## src/rtl/keypad_pkg.sv

```systemverilog
// Shared constants, key-code names and helpers for the keypad scanner.
// Build option: define KEYPAD_REPEAT_EN to enable auto-repeat of a held key.
package keypad_pkg;

  localparam int unsigned KP_ROWS    = 4;
  localparam int unsigned KP_COLS    = 4;
  localparam int unsigned KP_KEYS    = KP_ROWS * KP_COLS;
  localparam int unsigned KEY_CODE_W = 4;

  localparam logic [KP_COLS-1:0] KP_NONE_DRIVEN = 4'b1111;

  // Key codes are {row_idx, col_idx}; these are the ones the controller decodes.
  localparam logic [KEY_CODE_W-1:0] KEY_UP     = 4'h1;
  localparam logic [KEY_CODE_W-1:0] KEY_RUN    = 4'h3;
  localparam logic [KEY_CODE_W-1:0] KEY_LEFT   = 4'h4;
  localparam logic [KEY_CODE_W-1:0] KEY_TOGGLE = 4'h5;
  localparam logic [KEY_CODE_W-1:0] KEY_RIGHT  = 4'h6;
  localparam logic [KEY_CODE_W-1:0] KEY_STEP   = 4'h7;
  localparam logic [KEY_CODE_W-1:0] KEY_DOWN   = 4'h9;
  localparam logic [KEY_CODE_W-1:0] KEY_CLEAR  = 4'hF;

  typedef enum logic {
    SCAN_RESET,
    SCAN_RUN
  } scan_state_e;

  function automatic logic is_single_key(input logic [KP_KEYS-1:0] s);
    return $onehot(s);
  endfunction

  function automatic logic [KEY_CODE_W-1:0] key_index(input logic [KP_KEYS-1:0] s);
    logic [KEY_CODE_W-1:0] idx;
    idx = '0;
    for (int i = 0; i < KP_KEYS; i++) begin
      if (s[i]) idx = KEY_CODE_W'(i);
    end
    return idx;
  endfunction

endpackage

```

## src/rtl/keypad_debounce.sv

```systemverilog
// Sweep-level debouncer: accepts a snapshot once it repeats DEBOUNCE_SWEEPS times
// and emits a press event for clean single-key presses (plus repeats with KEYPAD_REPEAT_EN).
module keypad_debounce
  import keypad_pkg::*;
#(
  parameter int unsigned DEBOUNCE_SWEEPS = 3,
  parameter int unsigned REPEAT_SWEEPS   = 32
) (
  input  logic                  clk,
  input  logic                  rst,
  input  logic [KP_KEYS-1:0]    snapshot,
  input  logic                  sweep_end,
  output logic                  evt,
  output logic [KEY_CODE_W-1:0] evt_code,
  output logic                  held
);

  localparam int unsigned CNT_W = $clog2(DEBOUNCE_SWEEPS + 1);

  if (DEBOUNCE_SWEEPS < 1) begin : g_bad_debounce
    $error("DEBOUNCE_SWEEPS must be at least 1");
  end
  if (REPEAT_SWEEPS < 1) begin : g_bad_repeat
    $error("REPEAT_SWEEPS must be at least 1");
  end

  logic [KP_KEYS-1:0] prev_snap;
  logic [KP_KEYS-1:0] stable_state;
  logic [CNT_W-1:0]   stable_cnt;
  logic [CNT_W-1:0]   cnt_next;
  logic               accept;
  logic               press;

  // NOTE: every signal assigned in always_comb gets a default first, so no latch is inferred.
  always_comb begin
    cnt_next = stable_cnt;
    if (snapshot != prev_snap) begin
      cnt_next = CNT_W'(1);
    end else if (stable_cnt != CNT_W'(DEBOUNCE_SWEEPS)) begin
      cnt_next = stable_cnt + 1'b1;
    end
  end

  assign accept = sweep_end && (cnt_next == CNT_W'(DEBOUNCE_SWEEPS)) && (snapshot != stable_state);
  // Only a transition from all-released to exactly one key counts, so key rolls never fire.
  assign press  = accept && is_single_key(snapshot) && (stable_state == '0);

  always_ff @(posedge clk or negedge rst) begin
    if (!rst) begin
      prev_snap    <= '0;
      stable_state <= '0;
      stable_cnt   <= '0;
    end else if (sweep_end) begin
      prev_snap  <= snapshot;
      stable_cnt <= cnt_next;
      if (accept) stable_state <= snapshot;
    end
  end

  assign held = |stable_state;

`ifdef KEYPAD_REPEAT_EN
  localparam int unsigned RPT_W = $clog2(REPEAT_SWEEPS + 1);

  logic [RPT_W-1:0] rpt_cnt;
  logic             rpt_armed;
  logic             rpt_fire;

  // Repeats belong to a genuine press; a single key reached by rolling stays disarmed.
  assign rpt_fire = sweep_end && !accept && rpt_armed && (rpt_cnt == RPT_W'(REPEAT_SWEEPS - 1));

  always_ff @(posedge clk or negedge rst) begin
    if (!rst) begin
      rpt_cnt   <= '0;
      rpt_armed <= 1'b0;
    end else if (accept) begin
      rpt_cnt   <= '0;
      rpt_armed <= press;
    end else if (sweep_end && rpt_armed) begin
      rpt_cnt <= rpt_fire ? '0 : rpt_cnt + 1'b1;
    end
  end

  assign evt      = press || rpt_fire;
  assign evt_code = key_index(accept ? snapshot : stable_state);
`else
  assign evt      = press;
  assign evt_code = key_index(snapshot);
`endif

endmodule

```

## src/rtl/keypad_scan.sv

```systemverilog
// 4x4 active-low keypad scanner: column drive, row synchronizer, debounce and valid/ack event port.
// Build option: define KEYPAD_REPEAT_EN to enable auto-repeat of a held key.
module keypad_scan
  import keypad_pkg::*;
#(
  parameter int unsigned COL_CYCLES      = 4,
  parameter int unsigned DEBOUNCE_SWEEPS = 3,
  parameter int unsigned REPEAT_SWEEPS   = 32
) (
  input  logic                  clk,
  input  logic                  rst,
  input  logic [KP_ROWS-1:0]    key_row,
  output logic [KP_COLS-1:0]    key_col,
  output logic [KEY_CODE_W-1:0] key_code,
  output logic                  key_valid,
  input  logic                  key_ack,
  output logic                  key_held,
  output logic                  key_ovf
);

  localparam int unsigned WIN_W = $clog2(COL_CYCLES);

  if (COL_CYCLES < 3) begin : g_bad_col_cycles
    $error("COL_CYCLES must be at least 3 to cover synchronizer latency");
  end

  scan_state_e        state;
  scan_state_e        state_next;
  logic [WIN_W-1:0]   win_cnt;
  logic [1:0]         col_idx;
  logic               win_last;
  logic               sweep_end;
  logic [KP_ROWS-1:0] row_meta;
  logic [KP_ROWS-1:0] row_sync;
  logic [KP_KEYS-1:0] snap;
  logic [KP_KEYS-1:0] snap_next;
  logic               evt;
  logic [KEY_CODE_W-1:0] evt_code;

  // NOTE: sequential state uses non-blocking assignments so every flop samples pre-edge values.
  always_ff @(posedge clk or negedge rst) begin
    if (!rst) begin
      row_meta <= '1;
      row_sync <= '1;
    end else begin
      row_meta <= key_row;
      row_sync <= row_meta;
    end
  end

  always_ff @(posedge clk or negedge rst) begin
    if (!rst) state <= SCAN_RESET;
    else      state <= state_next;
  end

  always_comb begin
    state_next = state;
    key_col    = KP_NONE_DRIVEN;
    case (state)
      SCAN_RESET: state_next = SCAN_RUN;
      SCAN_RUN:   key_col    = ~(4'b0001 << col_idx);
      default:    state_next = SCAN_RESET;
    endcase
  end

  assign win_last  = (state == SCAN_RUN) && (win_cnt == WIN_W'(COL_CYCLES - 1));
  assign sweep_end = win_last && (col_idx == 2'd3);

  always_ff @(posedge clk or negedge rst) begin
    if (!rst) begin
      win_cnt <= '0;
      col_idx <= '0;
    end else if (state == SCAN_RUN) begin
      if (win_last) begin
        win_cnt <= '0;
        col_idx <= col_idx + 2'd1;
      end else begin
        win_cnt <= win_cnt + 1'b1;
      end
    end
  end

  // The debouncer sees snap_next so the column-3 bits sampled at sweep end are included.
  always_comb begin
    snap_next = snap;
    for (int r = 0; r < KP_ROWS; r++) begin
      for (int c = 0; c < KP_COLS; c++) begin
        if (col_idx == 2'(c)) snap_next[r*KP_COLS + c] = ~row_sync[r];
      end
    end
  end

  always_ff @(posedge clk or negedge rst) begin
    if (!rst)          snap <= '0;
    else if (win_last) snap <= snap_next;
  end

  keypad_debounce #(
    .DEBOUNCE_SWEEPS(DEBOUNCE_SWEEPS),
    .REPEAT_SWEEPS  (REPEAT_SWEEPS)
  ) u_debounce (
    .clk      (clk),
    .rst      (rst),
    .snapshot (snap_next),
    .sweep_end(sweep_end),
    .evt      (evt),
    .evt_code (evt_code),
    .held     (key_held)
  );

  // A fresh event may replace one being acked in the same cycle; otherwise it is dropped.
  always_ff @(posedge clk or negedge rst) begin
    if (!rst) begin
      key_code  <= '0;
      key_valid <= 1'b0;
      key_ovf   <= 1'b0;
    end else if (evt) begin
      if (!key_valid || key_ack) begin
        key_code  <= evt_code;
        key_valid <= 1'b1;
      end else begin
        key_ovf <= 1'b1;
      end
    end else if (key_ack) begin
      key_valid <= 1'b0;
    end
  end

endmodule

```

## config.mk

```make
export PLATFORM = ihp-sg13g2
export DESIGN_NAME = keypad_scan
export DESIGN_NICKNAME = d
export VERILOG_FILES = /design/src/rtl/keypad_pkg.sv /design/src/rtl/keypad_debounce.sv /design/src/rtl/keypad_scan.sv
export SDC_FILE = /design/constraint.sdc
export NUM_CORES = 1
export LEC_CHECK = 0
export BUFFER_PORTS_ARGS = -buffer_cell sg13g2_buf_2
export CORE_MARGIN = 20
export CORE_UTILIZATION = 46
export CTS_BUF_LIST = sg13g2_buf_8
export CTS_CLUSTER_DIAMETER = 200
export CTS_CLUSTER_SIZE = 5
export DETAILED_ROUTE_END_ITERATION = 10
export SETUP_SLACK_MARGIN = 0.3
export SKIP_CTS_REPAIR_TIMING = 1
export SLEW_MARGIN = 15
export SYNTH_ARGS = -nofsm -noshare
export SYNTH_HDL_FRONTEND = slang
export SYNTH_SLANG_ARGS = --single-unit
```

## constraint.sdc

```tcl
create_clock -name clk -period 3.65 [get_ports clk]
set_clock_uncertainty 0.2 [all_clocks]
set_input_delay 0.73 -clock clk [delete_from_list [all_inputs] [get_ports clk]]
set_output_delay 0.73 -clock clk [all_outputs]
set_load 0.02 [all_outputs]
```

==> impl_metrics.json, run 1 <==
{
  "result_of_the_run": "finished, violations left",
  "violations": "negative hold slack, max-fanout violations",
  "finish.net_count": 544,
  "synth_flop_cell": "dfrbpq_1",
  "layout.filler_cells": 984,
  "post_synth_num_cell_types": 37,
  "place_hpwl_um": 11850,
  "clkSlewWorstSetupHoldPaths_ns": 0.03,
  "yosysTopAreaCell": "dfrbpq_1",
  "totalNegativeSetupSlack_ns": 0,
  "synthesis.nets": 507,
  "yosys.area.top_type_share": 0.4139,
  "first_pass_iters": 4,
  "maxSlewHeadroom": 0.8006,
  "critPathLaunchType": "flip-flop",
  "drt-metal2-wl_um": 7830,
  "hp-start": "row_meta[0]",
  "maxClockFrequency_mhz": 327.2,
  "number_of_global_route_vias_before_repair": 3683,
  "grt_remaining_overflow": 0,
  "cp_data_arrival_time_ns": 2.97,
  "routed-via-count": 3729,
  "r2r-start": "col_idx[1]",
  "postSynthAreaPerCell_um2": 16.33,
  "areaGrowthSynthToFinish_pct": 5.599,
  "period_needed_ns": 3.057,
  "timing_worst_setup_path_type": "flip-flop to flip-flop",
  "grt_pass1_wl_um": 24360,
  "finalWeightedCongestion": 0.4955,
  "synthesized_instance_count": 500,
  "final_layout_size_suffix_gt1_frac": 0.08608,
  "critPathRequiredTime_ns": 3.56,
  "clk_path_buf_depth": 2,
  "crit_path_start": "col_idx[1]",
  "wl_per_cell_um": 28.49,
  "well_tap_count": 0,
  "metal3_wirelength_um": 7064,
  "hold_viol": 3,
  "numPortBuffers": 17,
  "synth_seq_cells": 69,
  "design.die.area_mm2": 0.03001,
  "layout_worst_path_cycle_share": 0.8374,
  "max_cap_violations": 0,
  "clock_tree.htree_level_count": 4,
  "detail-route-antenna-nets": 0,
  "antenna_cells": 0,
  "antenna_found_initial": 0,
  "clock-sinks": 69,
  "synth.top_cells.by_area": "dfrbpq_1, mux2_1, xnor2_1",
  "initialDrtViolationCount": 229,
  "row_count": 34,
  "cts-buffers-inserted": 17,
  "globalRouteTotalUtil": 0.07109,
  "maximum_number_of_pins_on_one_net_before_global_route_repair": 17,
  "post-route-util": 0.5047,
  "io_pins": 18,
  "final_common_cell": "dfrbpq_1",
  "worst_hold_path_type": "flip-flop to flip-flop",
  "fp.coreArea_mm2": 0.01709,
  "wl_metal4_um": 660,
  "drcViolationCount": 0,
  "dieWidth_um": 173.2,
  "pins_over_their_fanout_limit": 1,
  "crit_path_max_fanout": 8,
  "worst_slew_pin_slew_ns": 0.4999,
  "mostFrequentLayoutCells": "dfrbpq_1, mux2_1, o21ai_1, buf_1, nand2_1",
  "finalHoldWorstSlack_ns": -0.007859,
  "maxSlewViolCount": 0,
  "route.detailed.vias_per_inst": 6.830,
  "die_y_um": 173.2,
  "worst_setup_path_end_kind": "flip-flop",
  "synthesis.yosys.warnings": 1,
  "rsz0062_at_grt": "false",
  "seq_area_frac_synth": 0.4139,
  "cts.root.buffer_cell": "buf_8",
  "setup-violations-final": 0,
  "routed_wirelength_um": 15560,
  "post_synth_instance_area_mm2": 0.008167,
  "start_util": 0.4779,
  "tritoncts_clock_tree": "done",
  "worstSkewPairLatency_ns": 0.23
}
## critical path: stages, from the launching register on
cell	delay, ns
dfrbpq_1	0.21
buf_1	0.15
buf_1	0.15
nor2b_2	0.10
buf_1	0.20
mux2_1	0.32
or4_1	0.26
a21oi_1	0.12
nor2_1	0.06
a221oi_1	0.19
nor2_1	0.08
or3_1	0.17
a221oi_1	0.15
xor2_1	0.10
o21ai_1	0.13
nand3b_1	0.11
buf_4	0.11
mux2_1	0.13
## synth_stat cells (5+ instances only)
cell,number
a221oi_1,9
buf_8,7
nor4_1,12
and2_1,7
mux2_1,45
buf_1,29
a21o_1,7
o21ai_1,43
xor2_1,26
nor3_1,9
nand2b_1,11
or2_1,6
a22oi_1,5
or4_1,5
nor2_1,33
inv_1,25
nand3_1,12
nand2_1,37
a21oi_1,26
xnor2_1,33
dfrbpq_1,69
nand4_1,6
## flip-flops by register name, indices dropped and copies added (netlist names)
register / count
state: 1
u_debounce.prev_snap: 16
col_idx: 2
u_debounce.stable_state: 16
row_sync: 4
u_debounce.stable_cnt: 2
key_ovf: 1
row_meta: 4
snap: 16
win_cnt: 2
key_code: 4
key_valid: 1
## area by class of cell
| class | count | area (um^2) | area share |
|---|---|---|---|
| Tie cell | 1 | 7.258 | 0.0008416 |
| Clock inverter | 11 | 59.88 | 0.006943 |
| Multi-Input combinational cell | 361 | 4142 | 0.4803 |
| Clock buffer | 17 | 401.0 | 0.04650 |
| Timing Repair Buffer | 62 | 497.1 | 0.05765 |
| Sequential cell | 69 | 3380 | 0.3920 |
| Inverter | 25 | 136.1 | 0.01578 |
## kinds of logic (layout without fill, tap and decap cells)
group | after synthesis | in the layout | synth area share
AOI/OAI and AO/OA | 94 | 94 | 0.1173
xor gates and xnor gates | 59 | 59 | 0.1049
buffers and inverters | 69 | 115 | 0.07798
DFF | 69 | 69 | 0.4139
muxes | 48 | 48 | 0.1073
other | 1 | 1 | 0.0008887
and+or+nand+nor | 160 | 160 | 0.1777
## per-layer routing
layer,vias to the layer above,global-route usage,share of wire
Metal1,1840,-,-
Metal2,1765,0.1792,0.50
Metal3,124,0.1129,0.45
Metal4,0,0,0.042
Metal5,-,0,0
## stage by stage
stage / std cells / area, um^2 / hold WS [ns] / setup WS (ns)
3_5_place_dp: 516 / 8132 / -0.01578 / 0.5369
5_1_grt: 546 / 8624 / 0.003369 / 0.3800
4_1_cts: 544 / 8593 / -0.007749 / 0.5105
3_3_place_gp: 516 / 8132 / -0.01573 / 0.6770
6_report: 546 / 8624 / -0.007859 / 0.5933
2_1_floorplan: 500 / 8167 / -0.01642 / 1.064
## worst paths after layout
kind,end,slack [ns],cells past startpoint
max in group asynchronous,u_debounce.stable_state[8],1.91,4
min,row_sync[0],-0.008,0
min in group asynchronous,snap[10],0.53,1
min reg2reg,row_sync[0],-0.008,0
max reg2reg,key_code[2],0.59,17
max,key_code[2],0.59,17
Power of run 1 is left out: the tool's default activity adds up to more than one toggle a clock period on the data nets, which glitch-free logic cannot reach.
==> run 2: changes to the inputs <==
- ABC_AREA: not set -> 1
- clock period: 3.65 -> 3 ns (I/O delays scaled with it)
==> run 2 against run 1 <==
Non-clock buffer count increased by 41. Sequential share of layout area about the same. Utilization increased by 5.7 points. Final cell count increased by 19%. Register-to-register slack got worse by 0.21 ns. Critical path depth increased by 2. The run still ends with negative hold slack, max-fanout violations unresolved. Synthesized cell count increased by 8.6%. Global-route usage increased by 0.18 points. Die area decreased by 6.6%. Worst setup slack got worse by 0.21 ns. Count of clock-buffer cells in the layout unchanged.
==> impl_metrics.json, run 2 <==
{
  "grt_pass1_wl_um": 23210,
  "critical-path-max-stage-delay_ns": 0.29,
  "worst_setup_path_end_kind": "flip-flop",
  "clk_path_buf_depth": 2,
  "globalRouteTotalUtil": 0.07294,
  "clock-sinks": 69,
  "wl_per_cell_um": 23.38,
  "crit_path_max_fanout": 7,
  "die_y_um": 167.4,
  "detail-route-antenna-nets": 0,
  "result_of_the_run": "finished, violations left",
  "finish.net_count": 649,
  "start_util": 0.4851,
  "antenna_found_initial": 0,
  "post_synth_num_cell_types": 26,
  "final_common_cell": "nand2_1",
  "critPathRequiredTime_ns": 2.91,
  "hold_viol": 4,
  "clkSlewWorstSetupHoldPaths_ns": 0.03,
  "violations": "negative hold slack, max-fanout violations",
  "rsz0062_at_grt": "true",
  "place_hpwl_um": 11250,
  "placedInstanceArea_mm2": 0.007720,
  "synthesized_instance_count": 543,
  "layout.filler_cells": 885,
  "synthesis.yosys.warnings": 1,
  "crit_path_top_delay_cell": "o21ai_1",
  "first_pass_iters": 4,
  "clock_tree.htree_level_count": 4,
  "io_pins": 18,
  "worst_slew_pin_slew_ns": 0.3101,
  "timing_worst_setup_path_type": "flip-flop to flip-flop",
  "maxClockFrequency_mhz": 381.5,
  "cp_cell_sequence": "buf_8, buf_16, inv_8, nand2_2, o21ai_1, inv_2, buf_1, a22oi_1, nand3_1, nor2_1, nand3_1, nor3_1, nand2_1, nor2_1, nand2_1, nor2_2, nand3_1, buf_1, nand2_1",
  "well_tap_count": 0,
  "finalWeightedCongestion": 0.4722,
  "yosysTopAreaCell": "dfrbpq_1",
  "multi_input_comb_area_mm2": 0.003562,
  "crit_buf_inv": 6,
  "setup-violations-final": 0,
  "route.detailed.vias_per_inst": 6.045,
  "cts-buffers-inserted": 17,
  "mostFrequentLayoutCells": "nand2_1, buf_1, nor2_1",
  "placedCellCount": 583,
  "yosys.area.top_type_share": 0.4529,
  "number_of_global_route_vias_before_repair": 3738,
  "crit_family": "simple AND/OR/NAND/NOR gates",
  "cts.root.buffer_cell": "buf_8",
  "synth.top_cells.by_area": "dfrbpq_1, nand2_1, nor2_1",
  "routed-via-count": 3935,
  "numPortBuffers": 17,
  "seq_area_mm2": 0.003384,
  "metal3_wirelength_um": 7121,
  "finalInstanceArea_mm2": 0.008638,
  "final_layout_size_suffix_gt1_frac": 0.1567,
  "drcViolationCount": 0,
  "worst_hold_path_type": "flip-flop to flip-flop",
  "row_count": 32,
  "totalNegativeSetupSlack_ns": 0,
  "synthesis.nets": 550,
  "critPathLaunchType": "flip-flop",
  "grt_remaining_overflow": 0,
  "post_synth_instance_area_mm2": 0.007464,
  "period_needed_ns": 2.621,
  "pins_over_their_fanout_limit": 1,
  "routed_wirelength_um": 15220,
  "postSynthAreaPerCell_um2": 13.75,
  "drt-metal2-wl_um": 7404,
  "synth_seq_cells": 69,
  "layout_worst_path_cycle_share": 0.8737,
  "tritoncts_clock_tree": "done",
  "seq_area_frac_synth": 0.4529,
  "maxSlewHeadroom": 0.8763,
  "maximum_number_of_pins_on_one_net_before_global_route_repair": 17,
  "dieWidth_um": 167.4,
  "worstSkewPairLatency_ns": 0.23,
  "fp.coreArea_mm2": 0.01539,
  "finalHoldWorstSlack_ns": -0.008289,
  "synth_flop_cell": "dfrbpq_1",
  "antenna_cells": 0,
  "max_cap_violations": 0,
  "synth_commonest_cells": "nand2_1, nor2_1, dfrbpq_1",
  "wl_metal4_um": 692,
  "layout.cells.non_filler": 651,
  "cp_data_arrival_time_ns": 2.53,
  "design.die.area_mm2": 0.02802,
  "initialDrtViolationCount": 240,
  "synth.most_common_cell": "nand2_1",
  "largestRegisters": "snap: 16 flops, u_debounce.prev_snap: 16 flops, u_debounce.stable_state: 16 flops",
  "maxSlewViolCount": 0,
  "areaGrowthSynthToFinish_pct": 15.73
}
run 2: per-stage QoR:
stage / hold slack (ns) / worst slack (ns) / utilization
final: -0.008289 / 0.3790 / 0.5614
after global routing: -0.002229 / 0.1136 / 0.5614
after CTS: -0.008175 / 0.2031 / 0.5317
after detailed placement: -0.01578 / 0.2189 / 0.5018
after global placement: -0.01508 / 0.3055 / 0.5018
after floorplan: -0.01642 / 0.7576 / -
run 2: cell families (layout without fill, tap and decap cells):
| logic type | after synthesis | in the layout | synth area share |
|---|---|---|---|
| simple gates | 271 | 271 | 0.2975 |
| buf+inv | 79 | 187 | 0.07463 |
| xor+xnor | 27 | 27 | 0.05251 |
| flops | 69 | 69 | 0.4529 |
| compound gates | 96 | 96 | 0.1215 |
| other cells | 1 | 1 | 0.0009723 |
run 2: worst paths after layout:
| check | slack (ns) | cells after the start | startpoint | end |
|---|---|---|---|---|
| worst min-delay path | -0.008 | 0 | row_meta[1] | row_sync[1] |
| min in group asynchronous | 0.40 | 1 | rst | u_debounce.stable_state[15] |
| max in group asynchronous | 1.44 | 4 | rst | u_debounce.prev_snap[3] |
| worst max register to register | 0.38 | 19 | col_idx[1] | key_valid |
| worst max-delay path | 0.38 | 19 | col_idx[1] | key_valid |
| worst min register to register | -0.008 | 0 | row_meta[1] | row_sync[1] |
run 2: area by class of cell:
type | instances | area share
sequential | 69 | 0.3917
tie | 1 | 0.0008402
multi-input combinational | 394 | 0.4123
clock inverter | 11 | 0.006931
timing repair buffer | 103 | 0.1038
inverter | 56 | 0.03802
clock buffer | 17 | 0.04642
run 2: per-layer routing:
| metal | global-route usage | vias up | share of wire |
|---|---|---|---|
| Metal1 | - | 2014 | - |
| Metal2 | 0.1687 | 1808 | 0.49 |
| Metal3 | 0.1265 | 113 | 0.47 |
| Metal4 | 0.001130 | 0 | 0.045 |
| Metal5 | 0 | - | 0 |
Power of run 2 is left out for the same reason.
